### src/rtl/booth24_mult.sv
// Sequential Q2.22 signed multiplier, radix-4 Booth, one digit per clock.
// Product is floored to Q2.22 and saturated; start/busy/done handshake.
module booth24_mult (
  input  logic        clk,
  input  logic        rst,
  input  logic        start,
  input  logic [23:0] a,
  input  logic [23:0] b,
  output logic [23:0] s,
  output logic        busy,
  output logic        done
);

  localparam int unsigned W     = 24;
  localparam int unsigned AW    = 48;
  localparam int unsigned CW    = 4;
  localparam int unsigned FRAC  = 22;
  localparam int unsigned STEPS = 12;

  typedef enum logic [1:0] {IDLE, CALC, FINISH} state_t;

  state_t          state, state_n;
  logic [AW-1:0]   mcand, mcand_n;
  logic [W-1:0]    mplier, mplier_n;
  logic            prev, prev_n;
  logic [AW-1:0]   acc, acc_n;
  logic [CW-1:0]   cnt, cnt_n;
  logic [W-1:0]    s_n;
  logic            busy_n, done_n;

  logic [2:0]        trip;
  logic [AW-1:0]     addend;
  logic signed [AW-1:0] r;
  logic [W-1:0]      s_sat;

  // Booth digit select; the multiplicand is pre-shifted by 2i, the multiplier consumed 2 bits/step
  always_comb begin
    trip = {mplier[1], mplier[0], prev};
    case (trip)
      3'b001, 3'b010: addend = mcand;
      3'b011:         addend = mcand << 1;
      3'b100:         addend = -(mcand << 1);
      3'b101, 3'b110: addend = -mcand;
      default:        addend = '0;
    endcase
  end

  // Floor to Q2.22 by arithmetic shift, then clamp to the 24-bit signed range
  always_comb begin
    r = $signed(acc) >>> FRAC;
    if (r > 48'sh0000_007F_FFFF)
      s_sat = 24'h7F_FFFF;
    else if (r < 48'shFFFF_FF80_0000)
      s_sat = 24'h80_0000;
    else
      s_sat = r[W-1:0];
  end

  always_comb begin
    state_n  = state;
    mcand_n  = mcand;
    mplier_n = mplier;
    prev_n   = prev;
    acc_n    = acc;
    cnt_n    = cnt;
    s_n      = s;
    busy_n   = 1'b0;
    done_n   = 1'b0;
    case (state)
      IDLE: begin
        if (start) begin
          mcand_n  = {{(AW-W){a[W-1]}}, a};
          mplier_n = b;
          prev_n   = 1'b0;
          acc_n    = '0;
          cnt_n    = '0;
          busy_n   = 1'b1;
          state_n  = CALC;
        end
      end
      CALC: begin
        busy_n   = 1'b1;
        acc_n    = acc + addend;
        mcand_n  = mcand << 2;
        mplier_n = {2'b00, mplier[W-1:2]};
        prev_n   = mplier[1];
        cnt_n    = CW'(cnt + 1'b1);
        if (cnt == CW'(STEPS - 1))
          state_n = FINISH;
      end
      FINISH: begin
        busy_n  = 1'b1;
        done_n  = 1'b1;
        s_n     = s_sat;
        state_n = IDLE;
      end
      default: state_n = IDLE;
    endcase
  end

  always_ff @(posedge clk) begin
    if (rst) begin
      state  <= IDLE;
      mcand  <= '0;
      mplier <= '0;
      prev   <= 1'b0;
      acc    <= '0;
      cnt    <= '0;
      s      <= '0;
      busy   <= 1'b0;
      done   <= 1'b0;
    end else begin
      state  <= state_n;
      mcand  <= mcand_n;
      mplier <= mplier_n;
      prev   <= prev_n;
      acc    <= acc_n;
      cnt    <= cnt_n;
      s      <= s_n;
      busy   <= busy_n;
      done   <= done_n;
    end
  end

endmodule

### config.mk
export PLATFORM = ihp-sg13g2
export DESIGN_NAME = booth24_mult
export DESIGN_NICKNAME = d
export VERILOG_FILES = /design/src/rtl/booth24_mult.sv
export SDC_FILE = /design/constraint.sdc
export NUM_CORES = 1
export LEC_CHECK = 0
export BUFFER_PORTS_ARGS = -buffer_cell sg13g2_buf_2
export CAP_MARGIN = 20
export CORE_AREA = 18 18 228 335
export CTS_BUF_LIST = sg13g2_buf_4 sg13g2_buf_8
export CTS_CLUSTER_SIZE = 8
export DETAILED_ROUTE_END_ITERATION = 12
export DIE_AREA = 0 0 246 353
export GPL_TIMING_DRIVEN = 0
export PLACE_DENSITY = 0.6
export SYNTH_ARGS = -nofsm -noshare
export SYNTH_HDL_FRONTEND = slang
export SYNTH_SLANG_ARGS = --single-unit
### constraint.sdc
create_clock -name clk -period 5.7 [get_ports clk]
set_input_delay 1.14 -clock clk [delete_from_list [all_inputs] [get_ports clk]]
set_output_delay 1.14 -clock clk [all_outputs]
set_load 0.005 [all_outputs]
### ihp-sg13g2_excerpts/config.mk
# Some lines of ihp-sg13g2/config.mk
# A value set with ?= is a default, which the design's own settings replace.
export DONT_USE_CELLS += \
sg13g2_lgcp_1 \
sg13g2_sighold \
sg13g2_slgcp_1 \
sg13g2_dfrbp_2
export IO_PLACER_V ?= Metal2
export IO_PLACER_H ?= Metal3
export CORE_MARGIN ?= 17.5
export PLACE_DENSITY ?= 0.65
export MIN_ROUTING_LAYER    ?= Metal2
export MAX_ROUTING_LAYER    ?= Metal5
### ihp-sg13g2_excerpts/tech.lef
# Some lines of ihp-sg13g2/lef/sg13g2_tech.lef
LAYER Metal2
  TYPE ROUTING ;
  DIRECTION VERTICAL ;
  PITCH 0.48 ;
  WIDTH 0.20 ;
END Metal2
LAYER Metal3
  TYPE ROUTING ;
  DIRECTION HORIZONTAL ;
  PITCH 0.42 ;
  WIDTH 0.20 ;
END Metal3
LAYER Metal4
  TYPE ROUTING ;
  DIRECTION VERTICAL ;
  PITCH 0.48 ;
  WIDTH 0.20 ;
END Metal4
LAYER Metal5
  TYPE ROUTING ;
  DIRECTION HORIZONTAL ;
  PITCH 0.42 ;
  WIDTH 0.20 ;
END Metal5
# Some lines of ihp-sg13g2/lef/sg13g2_stdcell.lef
SITE CoreSite
  CLASS CORE ;
  SIZE 0.48 BY 3.78 ;
END CoreSite
### ihp-sg13g2_excerpts/setRC.tcl
# Some lines of ihp-sg13g2/setRC.tcl
# Resistance in kohm and capacitance in pF, per um of wire. Final timing uses extracted values instead.
set_layer_rc -layer Metal2 -resistance 2.53519E-03 -capacitance 1.69121E-04
set_layer_rc -layer Metal3 -resistance 1.54329E-03 -capacitance 1.82832E-04
set_layer_rc -layer Metal4 -resistance 6.31424E-04 -capacitance 1.66454E-04
set_layer_rc -layer Metal5 -resistance 6.84051E-04 -capacitance 8.57431E-05
set_wire_rc -signal -resistance 2.07259E-03 -capacitance 1.73072E-04
set_wire_rc -clock -resistance 2.48603E-03 -capacitance 1.44812E-04
### ihp-sg13g2_excerpts/cells.lib
/* Excerpt of the cell library that the flow read, with its values unchanged. Cells: for some kinds
   of gate, the type with the most instances after synthesis of the first run. It also covers part
   of the worst setup path after synthesis of the first run. Delay tables are given for some arcs of
   that path. Other cells, attributes and tables are omitted. */
/* ihp-sg13g2/lib/sg13g2_stdcell_typ_1p20V_25C.lib */
library (sg13g2_stdcell_typ_1p20V_25C) {
  delay_model : table_lookup;
  capacitive_load_unit (1,pf);
  leakage_power_unit : "1pW";
  time_unit : "1ns";
  voltage_unit : "1V";
  input_threshold_pct_fall : 50;
  input_threshold_pct_rise : 50;
  nom_temperature : 25;
  nom_voltage : 1.2;
  output_threshold_pct_fall : 50;
  output_threshold_pct_rise : 50;
  slew_lower_threshold_pct_fall : 20;
  slew_lower_threshold_pct_rise : 20;
  slew_upper_threshold_pct_fall : 80;
  slew_upper_threshold_pct_rise : 80;
  operating_conditions (sg13g2_stdcell_typ_1p20V_25C) {
    process : 1;
    temperature : 25;
    voltage : 1.2;
  }
  lu_table_template (TIMING_DELAY_7x7ds1) {
    variable_1 : input_net_transition;
    variable_2 : total_output_net_capacitance;
  }
  cell (sg13g2_a21oi_1) {
    area : 9.072;
    cell_leakage_power : 114.477;
    pin (Y) {
      direction : "output";
      function : "!((A1*A2)+B1)";
      max_capacitance : 0.3;
    }
    pin (A1) {
      direction : "input";
      capacitance : 0.00301392;
    }
    pin (A2) {
      direction : "input";
      capacitance : 0.00304949;
    }
    pin (B1) {
      direction : "input";
      capacitance : 0.00287829;
    }
  }
  cell (sg13g2_buf_8) {
    area : 23.5872;
    pin (X) {
      direction : "output";
      function : "A";
      max_capacitance : 2.4;
      timing () {
        related_pin : "A";
        timing_sense : positive_unate;
        timing_type : combinational;
        cell_fall (TIMING_DELAY_7x7ds1) {
          index_1 ("0.0186, 0.0966, 0.174, 0.3294, 0.6408, 1.263, 2.5074");
          index_2 ("0.001, 0.1872, 0.312, 0.5184, 0.864, 1.44, 2.4");
          values ( \
            "0.0630408, 0.128584, 0.164302, 0.222447, 0.319423, 0.480942, 0.749679", \
            "0.100198, 0.166951, 0.202729, 0.260967, 0.357986, 0.519298, 0.787991", \
            "0.124937, 0.193854, 0.229647, 0.287936, 0.384826, 0.546217, 0.814808", \
            "0.160674, 0.234479, 0.270332, 0.328381, 0.425315, 0.58644, 0.855168", \
            "0.209615, 0.292884, 0.329405, 0.386781, 0.483137, 0.643491, 0.912004", \
            "0.270826, 0.368124, 0.405768, 0.465241, 0.5607, 0.720198, 0.98756", \
            "0.347584, 0.465706, 0.509064, 0.569767, 0.666411, 0.82741, 1.09411" \
          );
        }
      }
    }
    pin (A) {
      direction : "input";
      capacitance : 0.00856578;
    }
  }
  cell (sg13g2_nand2_1) {
    area : 7.2576;
    cell_leakage_power : 81.2456;
    pin (Y) {
      direction : "output";
      function : "!(A*B)";
      max_capacitance : 0.3;
    }
    pin (A) {
      direction : "input";
      capacitance : 0.00288593;
    }
    pin (B) {
      direction : "input";
      capacitance : 0.00297812;
    }
  }
  cell (sg13g2_nor2_1) {
    area : 7.2576;
    cell_leakage_power : 82.9235;
    pin (Y) {
      direction : "output";
      function : "!(A+B)";
      max_capacitance : 0.3;
    }
    pin (A) {
      direction : "input";
      capacitance : 0.00304068;
    }
    pin (B) {
      direction : "input";
      capacitance : 0.00291906;
    }
  }
  cell (sg13g2_or4_1) {
    area : 14.5152;
    pin (X) {
      direction : "output";
      function : "(A+B+C+D)";
      max_capacitance : 0.3;
      timing () {
        related_pin : "C";
        timing_sense : positive_unate;
        timing_type : combinational;
        cell_fall (TIMING_DELAY_7x7ds1) {
          index_1 ("0.0186, 0.0966, 0.174, 0.3294, 0.6408, 1.263, 2.5074");
          index_2 ("0.001, 0.0234, 0.039, 0.0648, 0.108, 0.18, 0.3");
          values ( \
            "0.166238, 0.252877, 0.294672, 0.356589, 0.454799, 0.615515, 0.882243", \
            "0.191865, 0.279143, 0.320768, 0.382448, 0.481033, 0.642073, 0.908289", \
            "0.213231, 0.301363, 0.343039, 0.405562, 0.50387, 0.664672, 0.931329", \
            "0.247228, 0.338341, 0.380683, 0.443769, 0.542969, 0.704174, 0.971078", \
            "0.297217, 0.393971, 0.437515, 0.501449, 0.600507, 0.762731, 1.03029", \
            "0.365647, 0.474943, 0.520786, 0.586176, 0.686071, 0.84759, 1.11574", \
            "0.463388, 0.592386, 0.643482, 0.712625, 0.816076, 0.978397, 1.24595" \
          );
        }
      }
    }
    pin (A) {
      direction : "input";
      capacitance : 0.00258785;
    }
    pin (B) {
      direction : "input";
      capacitance : 0.00249715;
    }
    pin (C) {
      direction : "input";
      capacitance : 0.00246439;
    }
    pin (D) {
      direction : "input";
      capacitance : 0.00238229;
    }
  }
}
-- Use of the excerpt's cells after synthesis of the first run
- instances and area (cell ; count ; total area (µm²)):
    a21oi_1 ; 244 ; 2213.6
    nor2_1 ; 239 ; 1734.6
    nand2_1 ; 233 ; 1691.0
    buf_8 ; 14 ; 330.2
    or4_1 ; 13 ; 188.7
    other types (33) ; 1349 ; 19872.4
    total ; 2092 ; 26030.5

-- Worst setup path after synthesis of the first run, arc by arc
OpenSTA, ideal clock, no wires.
- kind: register to register
- clock arrival at the launching flip-flop: 0.0000 ns
- arcs (cell ; timing arc ; edges ; slew at the input (ns) ; fanout ; load capacitance (pF) ; cell delay (ns)):
    dfrbpq_1 ; CLK to Q ; rise to fall ; 0.0000 ; 1 ; 0.0084 ; 0.1635
    buf_8 ; A to X ; fall to fall ; 0.0358 ; 8 ; 0.0215 ; 0.0785
    or4_1 ; D to X ; fall to fall ; 0.0242 ; 1 ; 0.0026 ; 0.1487
    buf_2 ; A to X ; fall to fall ; 0.0407 ; 3 ; 0.0104 ; 0.0840
    nor4_2 ; C to Y ; fall to rise ; 0.0300 ; 6 ; 0.0176 ; 0.1951
    nand4_1 ; C to Y ; rise to fall ; 0.2086 ; 1 ; 0.0026 ; 0.1424
    buf_2 ; A to X ; fall to fall ; 0.0836 ; 7 ; 0.0229 ; 0.1213
    or4_1 ; C to X ; fall to fall ; 0.0490 ; 1 ; 0.0036 ; 0.1861
    buf_4 ; A to X ; fall to fall ; 0.0439 ; 7 ; 0.0252 ; 0.0914
    or4_1 ; C to X ; fall to fall ; 0.0347 ; 1 ; 0.0036 ; 0.1814
    buf_4 ; A to X ; fall to fall ; 0.0440 ; 6 ; 0.0206 ; 0.0883
    o21ai_1 ; A2 to Y ; fall to rise ; 0.0314 ; 2 ; 0.0077 ; 0.1108
    [... 2 more ...] ; -- ; -- ; -- ; -- ; -- ; --
    a21oi_2 ; B1 to Y ; rise to fall ; 0.1440 ; 4 ; 0.0154 ; 0.0757
    xnor2_1 ; B to Y ; fall to fall ; 0.0830 ; 1 ; 0.0056 ; 0.1177
    nor4_2 ; C to Y ; fall to rise ; 0.0588 ; 3 ; 0.0082 ; 0.1471
    and4_1 ; D to X ; rise to rise ; 0.1331 ; 2 ; 0.0060 ; 0.1960
    a21o_2 ; A2 to X ; rise to rise ; 0.0515 ; 1 ; 0.0087 ; 0.1175
    buf_8 ; A to X ; rise to rise ; 0.0365 ; 7 ; 0.0269 ; 0.0747
    nor4_2 ; B to Y ; rise to fall ; 0.0277 ; 1 ; 0.0058 ; 0.0381
    nor4_2 ; A to Y ; fall to rise ; 0.0303 ; 4 ; 0.0116 ; 0.1790
    nand3_1 ; A to Y ; rise to fall ; 0.1596 ; 2 ; 0.0079 ; 0.1330
    xor2_1 ; B to X ; fall to rise ; 0.1098 ; 1 ; 0.0051 ; 0.1050
    mux2_1 ; S to X ; rise to fall ; 0.0742 ; 1 ; 0.0059 ; 0.1768
    a21oi_2 ; A1 to Y ; fall to rise ; 0.0437 ; 1 ; 0.0014 ; 0.0518
- data arrival time: 3.2332 ns
- required time: 5.5756 ns
- setup slack: 2.3424 ns

==> out/results.tsv, run 1 <==
stage	metric	value	unit
outcome	outcome	complete, but fails checks	
outcome	violations	fanout limit	
setup_path	r2r_end	acc[46]$_SDFFE_PP0P_	
setup_path	r2r_cells	32	
sta	setup_violations	0	
cts	hold_buffers	0	
floorplanning	dieArea	86840	sq um
routing	vias	16500	
synthesis	yosysSeqAreaShare	0.2879	
cts	tritoncts	done	
cells_and_area	fillCellCount	4253	
synthesis	synth_warnings	1	
cts	root_buffer	buf_8	
hold_path	hold_class	reg -> reg	
setup_path	cp-end-kind	flip-flop	
sta	final.setup_skew	11.11	ps
cells_and_area	num_antenna_cells	0	
global_route	grt_pass1_vias	15410	
global_route	track_usage	0.1127	
power_and_ir_drop	p_per_area	106.6	nW/um^2
cells_and_area	multiInputGateArea	15470	sq um
place	dp_hpwl	60620	microns
cts	clkTransAtPathRegs	30	ps
global_route	grt_pass1_wl	112000	microns
cts	cts.sinks	153	
sta	hold_violations	0	
global_route	gr-total-overflow	0	
cells_and_area	fin_area	30180	sq um
routing	first_pass_iters	5	
sta	fin_ws	584.8	ps
routing	antenna_left	0	
routing	dr_wl_metal3	26930	microns
synthesis	synth.distinct_cells	38	
cells_and_area	nets	2582	
sta	drv_slew	0	
cells_and_area	drive_gt1_frac	0.1021	
hold_path	min-delay-start	s[6]$_SDFFE_PP0P_	
cells_and_area	seq_area	7495	sq um
routing	via_per_inst	6.507	
setup_path	r2r_start	prev$_SDFFE_PP0P_	
cts	cts_setup_buffers	0	
power_and_ir_drop	ir_worst_vdd	1964	uV
setup_path	slowest_delay	250	ps
floorplanning	io_pins	77	
synthesis	syn_area	26030	sq um
synthesis	ys_seq_elements	153	
cts	clockBufferDepth	3	
setup_path	startpoint_type	flip-flop	
setup_path	critical_path_class	reg -> reg	
cells_and_area	area_delta_synth_final	15.93	%
routing	wl_per_cell	29.47	microns
cts	cts_repair_resize_count	0	
setup_path	cp.arrival	5310	ps
sta	min_period_over_period	0.8974	
synthesis	syn-instance-count	2092	
setup_path	regToRegSetupSlack	580	ps
routing	dr_wl_metal4	8880	microns
hold_path	hold_depth	2	
place	place_congestion	0.5049	
cts	clk_latency	330	ps
place	portBuffers	76	
cells_and_area	final_cell_mix	363 x buf_1, 244 x a21oi_1, 239 x nor2_1	
sta	setup_tns	0	ps
setup_path	worstPathMaxFanout	8	
routing	drt_wl_total	74740	microns
flow_run	maxCapViolCount	0	
sta	max_freq	195.5	MHz
sta	slew_headroom	0.8112	
power_and_ir_drop	power_leakage	2325	nW
routing	drtIter0Drc	1495	
setup_path	worstPathRequired	5890	ps
floorplanning	core_area	65810	sq um
setup_path	crit_top_cell	buf_1	
cts	cts_buffers	49	
place	post-place-ws	713.2	ps
floorplanning	initial_core_util	0.3956	
floorplanning	die_h	353	microns
floorplanning	die_x	246	microns
sta	rsz0062_at_grt	no	
sta	tightest_slew	473.3	ps
place	post_dp_cell_area	28990	sq um
global_route	grt_start_max_net_pins	17	
setup_path	cp_slowest_cell	buf_1	
floorplanning	tap_cells	0	
routing	drc_errors	0	
cts	h-tree-depth	5	
cells_and_area	utilization	0.4586	
floorplanning	fp-row-count	83	
synthesis	syn_avg_cell_area	12.44	sq um
global_route	antenna_found_initial	1	
sta	drv_fanout	1	
cells_and_area	final_common_cell	buf_1	
routing	metal2_length	38790	microns
hold_path	min_to	s[6]$_SDFFE_PP0P_	
sta	period_minus_slack	5115	ps
cells by family (layout without fill, tap and decap cells):
| family | count (synthesis) | count (layout) | synth area share |
|---|---|---|---|
| DFF | 153 | 153 | 0.2879 |
| buffers and inverters | 364 | 656 | 0.1177 |
| muxes | 29 | 29 | 0.02021 |
| AOI/OAI and AO/OA | 596 | 596 | 0.2343 |
| other | 1 | 153 | 0.0002788 |
| and+or+nand+nor | 877 | 877 | 0.2994 |
| xor gates and xnor gates | 72 | 72 | 0.04015 |
state kept, by name (all words and copies together), names as in the netlist:
signal and flops:
s 24, mcand 48, acc 48, state 2, prev 1, cnt 4
mplier 24, busy 1, done 1
power breakdown:
part | internal [mW] | switching, mW
Sequential | 1.51 | 0.0111
Combinational | 0.249 | 0.424
Clock | 0.633 | 0.386
how the worst max path moves through the flow:
stage | to | cells past startpoint | slack [ps] | from
final | acc[46]$_SDFFE_PP0P_ | 32 | 580 | prev$_SDFFE_PP0P_
after global routing | acc[46]$_SDFFE_PP0P_ | 32 | 200 | prev$_SDFFE_PP0P_
after CTS | acc[46]$_SDFFE_PP0P_ | 32 | 700 | prev$_SDFFE_PP0P_
after detailed placement | acc[46]$_SDFFE_PP0P_ | 32 | 710 | prev$_SDFFE_PP0P_
after global placement | acc[46]$_SDFFE_PP0P_ | 24 | 1660 | mcand[0]$_SDFFE_PP0P_
after floorplan | acc[46]$_SDFFE_PP0P_ | 25 | 2340 | mcand[22]$_SDFFE_PP0P_
layout make-up:
class	count	area share
tie cells	153	0.03679
plain buffers	295	0.08897
clock buffers	49	0.03829
clock inverters	7	0.001262
flip-flops and latches	153	0.2483
multi-input cells	1574	0.5125
inverters	69	0.01250
repair buffers	236	0.06132
Yosys cell counts:
| cell type | n | area share |
|---|---|---|
| a21oi_1 | 244 | 0.085 |
| nor2_1 | 239 | 0.067 |
| nand2_1 | 233 | 0.065 |
| buf_1 | 203 | 0.057 |
| dfrbpq_1 | 153 | 0.29 |
| o21ai_1 | 136 | 0.047 |
| a22oi_1 | 114 | 0.048 |
| inv_1 | 68 | 0.014 |
| xnor2_1 | 58 | 0.032 |
| nor3_1 | 57 | 0.020 |
| a221oi_1 | 52 | 0.029 |
| nand3_1 | 50 | 0.017 |
| buf_2 | 46 | 0.016 |
| and2_1 | 45 | 0.016 |
| nand2b_1 | 39 | 0.014 |
| a21o_1 | 36 | 0.018 |
| nand4_1 | 36 | 0.015 |
| buf_4 | 32 | 0.018 |
| nor2b_1 | 31 | 0.011 |
| mux2_1 | 29 | 0.020 |
| or2_1 | 26 | 0.0091 |
| nor4_1 | 24 | 0.010 |
| and4_1 | 21 | 0.012 |
| nand3b_1 | 16 | 0.0078 |
| nor4_2 | 16 | 0.013 |
| buf_8 | 14 | 0.013 |
| xor2_1 | 14 | 0.0078 |
| or4_1 | 13 | 0.0072 |
| a21oi_2 | 12 | 0.0067 |
| or3_1 | 12 | 0.0059 |
| and3_1 | 8 | 0.0039 |
| nor3_2 | 7 | 0.0044 |
| a21o_2 | 2 | 0.0011 |
| nand2b_2 | 2 | 0.0011 |
| and3_2 | 1 | 0.00049 |
| inv_2 | 1 | 0.00028 |
| nor2_2 | 1 | 0.00042 |
| tiehi | 1 | 0.00028 |
critical path: cells and delay by family, from the launching register on:
family	cells	cell delay, ps
buf+inv	18	2910
simple gates	6	900
compound gates	5	610
xor+xnor	2	210
mux	1	180
flops	1	170
layer usage:
layer   track usage  part of all wire
Metal4      0.02503              0.12
Metal5            0            0.0019
Metal3       0.1462              0.36
Metal2       0.2989              0.52
metrics by stage:
step | hold WS (ps) | instances | power [mW]
3_5_place_dp | 285.0 | 2480 | 2.200
2_1_floorplan | 281.0 | 2244 | 1.995
6_report | 290.2 | 2536 | 3.219
4_1_cts | 293.2 | 2536 | 3.225
5_1_grt | 312.9 | 2536 | 3.354
3_3_place_gp | 285.0 | 2320 | 2.147
Note: power is estimated with default switching activity, not from simulation.
==> run 2: changes to the inputs <==
Settings changed: CELL_PAD_IN_SITES_DETAIL_PLACEMENT set to 2, CELL_PAD_IN_SITES_GLOBAL_PLACEMENT set to 2, PLACE_DENSITY 0.6 to 0.87, SKIP_CTS_REPAIR_TIMING set to 1.
==> out/results.tsv, run 2 (synthesis gave the netlist of run 1 again) <==
stage	metric	value	unit
power_and_ir_drop	p_int	2.396	mW
cts	clockBufferDepth	3	
sta	setup_violations	0	
place	place_congestion	0.5104	
cts	cts_buffers	49	
power_and_ir_drop	swShare	0.2678	
sta	drv_slew	0	
outcome	outcome	complete, but fails checks	
cts	h-tree-depth	5	
sta	rsz0062_at_grt	no	
cells_and_area	final_cell_mix	363 x buf_1, 244 x a21oi_1, 239 x nor2_1	
hold_path	min_to	s[20]$_SDFFE_PP0P_	
power_and_ir_drop	power_leakage	2282	nW
routing	dr_wl_metal3	31530	microns
cells_and_area	drive_gt1_frac	0.1021	
power_and_ir_drop	power.share.clock	0.316	
sta	max_freq	183.3	MHz
floorplanning	fp-row-count	83	
routing	antenna_left	0	
setup_path	r2r_end	acc[46]$_SDFFE_PP0P_	
sta	fin_hold_ws	296.9	ps
power_and_ir_drop	p_per_area	108.5	nW/um^2
routing	via_per_inst	6.749	
sta	slew_headroom	0.7540	
setup_path	slowest_delay	260	ps
global_route	grt_pass1_vias	17060	
place	post-place-ws	385.5	ps
cells_and_area	nets	2582	
floorplanning	initial_core_util	0.3956	
setup_path	crit_top_cell	buf_1	
power_and_ir_drop	pwr-share-seq	0.466	
cts	clkTransAtPathRegs	30	ps
power_and_ir_drop	p_sw	0.8772	mW
routing	first_pass_iters	5	
floorplanning	io_pins	77	
power_and_ir_drop	p_comb_frac	0.218	
power_and_ir_drop	ir_worst_vdd	2444	uV
cells_and_area	seq_area	7495	sq um
routing	dr_wl_metal4	10400	microns
sta	drv_fanout	1	
setup_path	cp_slowest_cell	buf_1	
cells_and_area	multiInputGateArea	15470	sq um
cts	root_buffer	buf_8	
routing	drc_errors	0	
sta	fin_ws	244.0	ps
routing	vias	17120	
routing	drtIter0Drc	1382	
setup_path	critical_path_class	reg -> reg	
hold_path	hold_class	reg -> reg	
routing	drt_wl_total	91150	microns
sta	setup_tns	0	ps
global_route	gr-total-overflow	0	
sta	tightest_slew	616.7	ps
flow_run	maxCapViolCount	0	
setup_path	startpoint_type	flip-flop	
routing	wl_per_cell	35.94	microns
cells_and_area	fin_cells	2536	
setup_path	r2r_cells	33	
cells_and_area	reg.largest.list	acc x48, mcand x48	
hold_path	min-delay-start	s[20]$_SDFFE_PP0P_	
sta	hold_violations	0	
setup_path	worstPathMaxFanout	8	
floorplanning	die_h	353	microns
floorplanning	tap_cells	0	
routing	metal2_length	49150	microns
outcome	violations	fanout limit	
cells_and_area	num_antenna_cells	0	
cells_and_area	utilization	0.4586	
setup_path	cp-end-kind	flip-flop	
global_route	grt_start_max_net_pins	17	
cells_and_area	fillCellCount	4678	
cts	cts.sinks	153	
setup_path	r2r_start	prev$_SDFFE_PP0P_	
global_route	grt_pass1_wl	134600	microns
floorplanning	dieArea	86840	sq um
cells_and_area	area_delta_synth_final	15.93	%
floorplanning	die_x	246	microns
setup_path	worstPathRequired	5890	ps
cts	tritoncts	done	
hold_path	hold_depth	2	
global_route	antenna_found_initial	1	
place	place_inst	2480	
place	portBuffers	76	
setup_path	regToRegSetupSlack	240	ps
setup_path	cp.arrival	5650	ps
floorplanning	core_area	65810	sq um
sta	final.setup_skew	10.10	ps
sta	min_period_over_period	0.9572	
cts	clk_latency	330	ps
cells_and_area	final_common_cell	buf_1	
global_route	track_usage	0.1361	
sta	period_minus_slack	5456	ps
place	dp_hpwl	72810	microns
run 2: cell counts in the layout (fill, tap and decap cells not counted):
No cell type changed its count.
run 2: how the worst max path moves through the flow:
| stage | from | endpoint | slack [ps] |
|---|---|---|---|
| after floorplan | mcand[22]$_SDFFE_PP0P_ | acc[46]$_SDFFE_PP0P_ | 2340 |
| after global placement | mplier[0]$_SDFFE_PP0P_ | acc[46]$_SDFFE_PP0P_ | 1470 |
| after detailed placement | prev$_SDFFE_PP0P_ | acc[46]$_SDFFE_PP0P_ | 390 |
| after CTS | prev$_SDFFE_PP0P_ | acc[46]$_SDFFE_PP0P_ | 350 |
| after global routing | prev$_SDFFE_PP0P_ | acc[46]$_SDFFE_PP0P_ | 30 |
| final | prev$_SDFFE_PP0P_ | acc[46]$_SDFFE_PP0P_ | 240 |
run 2: per-layer routing:
layer | global-route usage | share of wire | vias to the layer above
Metal5 | 0 | 0.00078 | -
Metal4 | 0.03498 | 0.11 | 8
Metal3 | 0.1648 | 0.35 | 832
Metal1 | - | - | 8087
Metal2 | 0.3713 | 0.54 | 8189
run 2: stage by stage:
stage	area [sq um]	total power, mW
final	30180	3.276
after global routing	30180	3.396
after CTS	30180	3.266
after detailed placement	28990	2.234
after global placement	27830	2.158
after floorplan	27140	1.995
run 2: layout make-up:
type,count,area share
clock inverter,7,0.001262
sequential,153,0.2483
clock buffer,49,0.03829
tie,153,0.03679
inverter,69,0.01250
buffer,295,0.08897
multi-input combinational,1574,0.5125
timing repair buffer,236,0.06132
run 2: power by group through the flow:
| stage | clock network [mW] | registers, mW | logic (mW) |
|---|---|---|---|
| 3_5_place_dp | 0 | 1.54 | 0.696 |
| 3_3_place_gp | 0 | 1.54 | 0.621 |
| 6_report | 1.04 | 1.53 | 0.715 |
| 2_1_floorplan | 0 | 1.53 | 0.461 |
| 5_1_grt | 1.09 | 1.53 | 0.780 |
| 4_1_cts | 1.04 | 1.53 | 0.704 |
run 2: critical path, delay by kind of cell (launching register included):
| family | cells | cell delay [ps] |
|---|---|---|
| simple gates | 8 | 1200 |
| xor+xnor | 1 | 130 |
| flops | 1 | 170 |
| compound gates | 7 | 920 |
| mux | 1 | 180 |
| buf+inv | 16 | 2700 |
==> run 3: changes to the inputs <==
Settings changed: ABC_AREA set to 1, CORE_AREA 18 18 228 335 to 18 18 200 293, DIE_AREA 0 0 246 353 to 0 0 218 311, PLACE_DENSITY 0.87 to 0.88.
==> out/results.tsv, run 3 <==
stage	metric	value	unit
outcome	outcome	complete, but fails checks	
routing	drt_wl_total	52940	microns
place	dp_hpwl	43390	microns
global_route	gr-total-overflow	0	
sta	final.setup_skew	21.52	ps
synthesis	synth_area_leaders	dfrbpq_1 39%, nand2_1 13%, a21oi_1 10%	
place	portBuffers	75	
sta	hold_violations	0	
cells_and_area	num_antenna_cells	0	
floorplanning	core_area	49380	sq um
setup_path	worstPathRequired	5890	ps
synthesis	ys_seq_elements	153	
power_and_ir_drop	report.power.total	3.083	mW
power_and_ir_drop	power_leakage	1679	nW
sta	setup_tns	0	ps
setup_path	cp-end-kind	flip-flop	
flow_run	maxCapViolCount	0	
place	place_congestion	0.4824	
cells_and_area	drive_gt1_frac	0.08948	
cells_and_area	fillCellCount	3499	
cells_and_area	multiInputGateArea	10530	sq um
global_route	grt_pass1_vias	11830	
setup_path	startpoint_type	flip-flop	
floorplanning	dieArea	67800	sq um
cells_and_area	nets	1957	
routing	drtIter0Drc	633	
floorplanning	fp-row-count	72	
floorplanning	die_h	311	microns
sta	period_minus_slack	4755	ps
cts	root_buffer	buf_8	
cts	clockBufferDepth	3	
routing	via_per_inst	5.935	
setup_path	worstPathMaxFanout	5	
floorplanning	initial_core_util	0.3942	
synthesis	syn-instance-count	1551	
cells_and_area	final_common_cell	nand2_1	
cts	cts.sinks	153	
global_route	track_usage	0.1050	
routing	drc_errors	0	
routing	vias	11340	
sta	rsz0062_at_grt	no	
cts	clkTransAtPathRegs	30	ps
routing	metal2_length	32100	microns
routing	dr_wl_metal4	1781	microns
setup_path	cp.arrival	4950	ps
cells_and_area	area_delta_synth_final	18.17	%
routing	first_pass_iters	5	
synthesis	ys_top_cells_by_count	360 x nand2_1, 215 x a21oi_1, 153 x dfrbpq_1	
setup_path	slowest_delay	270	ps
cts	clk_latency	330	ps
setup_path	crit_top_cell	nor2_2	
cts	tritoncts	done	
setup_path	cp_slowest_cell	nand4_1	
synthesis	synthMostInstantiatedCell	nand2_1	
sta	drv_fanout	1	
routing	dr_wl_metal3	19050	microns
routing	wl_per_cell	27.70	microns
synthesis	synth.distinct_cells	34	
sta	drv_slew	0	
floorplanning	die_x	218	microns
cells_and_area	final_cell_mix	360 x nand2_1, 215 x a21oi_1, 176 x buf_1	
sta	tightest_slew	381.9	ps
sta	setup_violations	0	
synthesis	synth_warnings	1	
cells_and_area	seq_area	7495	sq um
power_and_ir_drop	ir_worst_vdd	3487	uV
cells_and_area	reg.largest.list	acc x48, mcand x48	
synthesis	synth-main-ff-cell	dfrbpq_1	
global_route	grt_pass1_wl	82670	microns
synthesis	yosysSeqAreaShare	0.3851	
power_and_ir_drop	p_per_area	134.0	nW/um^2
sta	min_period_over_period	0.8343	
synthesis	synth.top_cell.area_share	0.3851	
global_route	antenna_found_initial	0	
outcome	violations	fanout limit	
routing	antenna_left	0	
global_route	grt_start_max_net_pins	17	
synthesis	synth_top_area_cell	dfrbpq_1	
setup_path	critical_path_class	reg -> reg	
floorplanning	io_pins	77	
sta	slew_headroom	0.8477	
hold_path	hold_class	reg -> reg	
cts	cts_buffers	49	
cts	h-tree-depth	5	
sta	max_freq	210.3	MHz
synthesis	syn_area	19460	sq um
floorplanning	tap_cells	0	
synthesis	syn_avg_cell_area	12.55	sq um
run 3: worst paths after layout:
path	startpoint	to	slack, ps	cells past startpoint
setup / recovery	mcand[0]$_SDFFE_PP0P_	acc[47]$_SDFFE_PP0P_	940	40
hold / removal	s[23]$_SDFFE_PP0P_	s[23]$_SDFFE_PP0P_	290	2
setup reg to reg	mcand[0]$_SDFFE_PP0P_	acc[47]$_SDFFE_PP0P_	940	40
hold reg to reg	s[23]$_SDFFE_PP0P_	s[23]$_SDFFE_PP0P_	290	2
run 3: per-layer routing:
layer,share of wire,GRT usage,vias up
Metal3,0.36,0.1345,239
Metal4,0.034,0.001419,2
Metal5,0.000038,0,-
Metal1,-,-,5855
Metal2,0.61,0.3035,5245
run 3: metrics by stage:
stage          hold slack, ps  cells  setup slack [ps]    util  cell area, sq um
4_1_cts                 298.1   1911             960.5  0.4658             23000
3_5_place_dp            289.6   1855              1012  0.4416             21810
2_1_floorplan           266.7   1703              1879       -             20570
3_3_place_gp            277.8   1778              1207  0.4303             21250
6_report                294.4   1911             944.7  0.4658             23000
5_1_grt                 312.7   1911             470.0  0.4658             23000
run 3: area by class of cell:
type / count / share of cell area
Multi-Input combinational cell: 1177 / 0.4579
Buffer: 105 / 0.03495
Tie cell: 153 / 0.04828
Timing Repair Buffer: 152 / 0.05388
Inverter: 115 / 0.02721
Clock inverter: 7 / 0.001657
Sequential cell: 153 / 0.3259
Clock buffer: 49 / 0.05025
run 3: kinds of logic (layout without fill, tap and decap cells):
kind of cell           count (synthesis)  after routing  synth area share
AND/OR/NAND/NOR                      704            704            0.2931
buffers and inverters                220            428           0.07346
other                                  1            153         0.0003729
flip-flops                           153            153            0.3851
AO/OA/AOI/OAI                        418            418            0.2070
XOR/XNOR                              55             55           0.04102
run 3: critical path, delay by kind of cell, from the launching register on:
| kind | cells | cell delay [ps] |
|---|---|---|
| AO/OA/AOI/OAI | 1 | 70 |
| XOR/XNOR | 1 | 90 |
| buffers and inverters | 1 | 110 |
| flip-flops | 1 | 230 |
| AND/OR/NAND/NOR | 37 | 4120 |
run 3: power breakdown:
| group | internal, mW | switching [mW] |
|---|---|---|
| combinational | 0.169 | 0.346 |
| sequential | 1.54 | 0.0343 |
| clock | 0.632 | 0.357 |
| total | 2.34 | 0.737 |
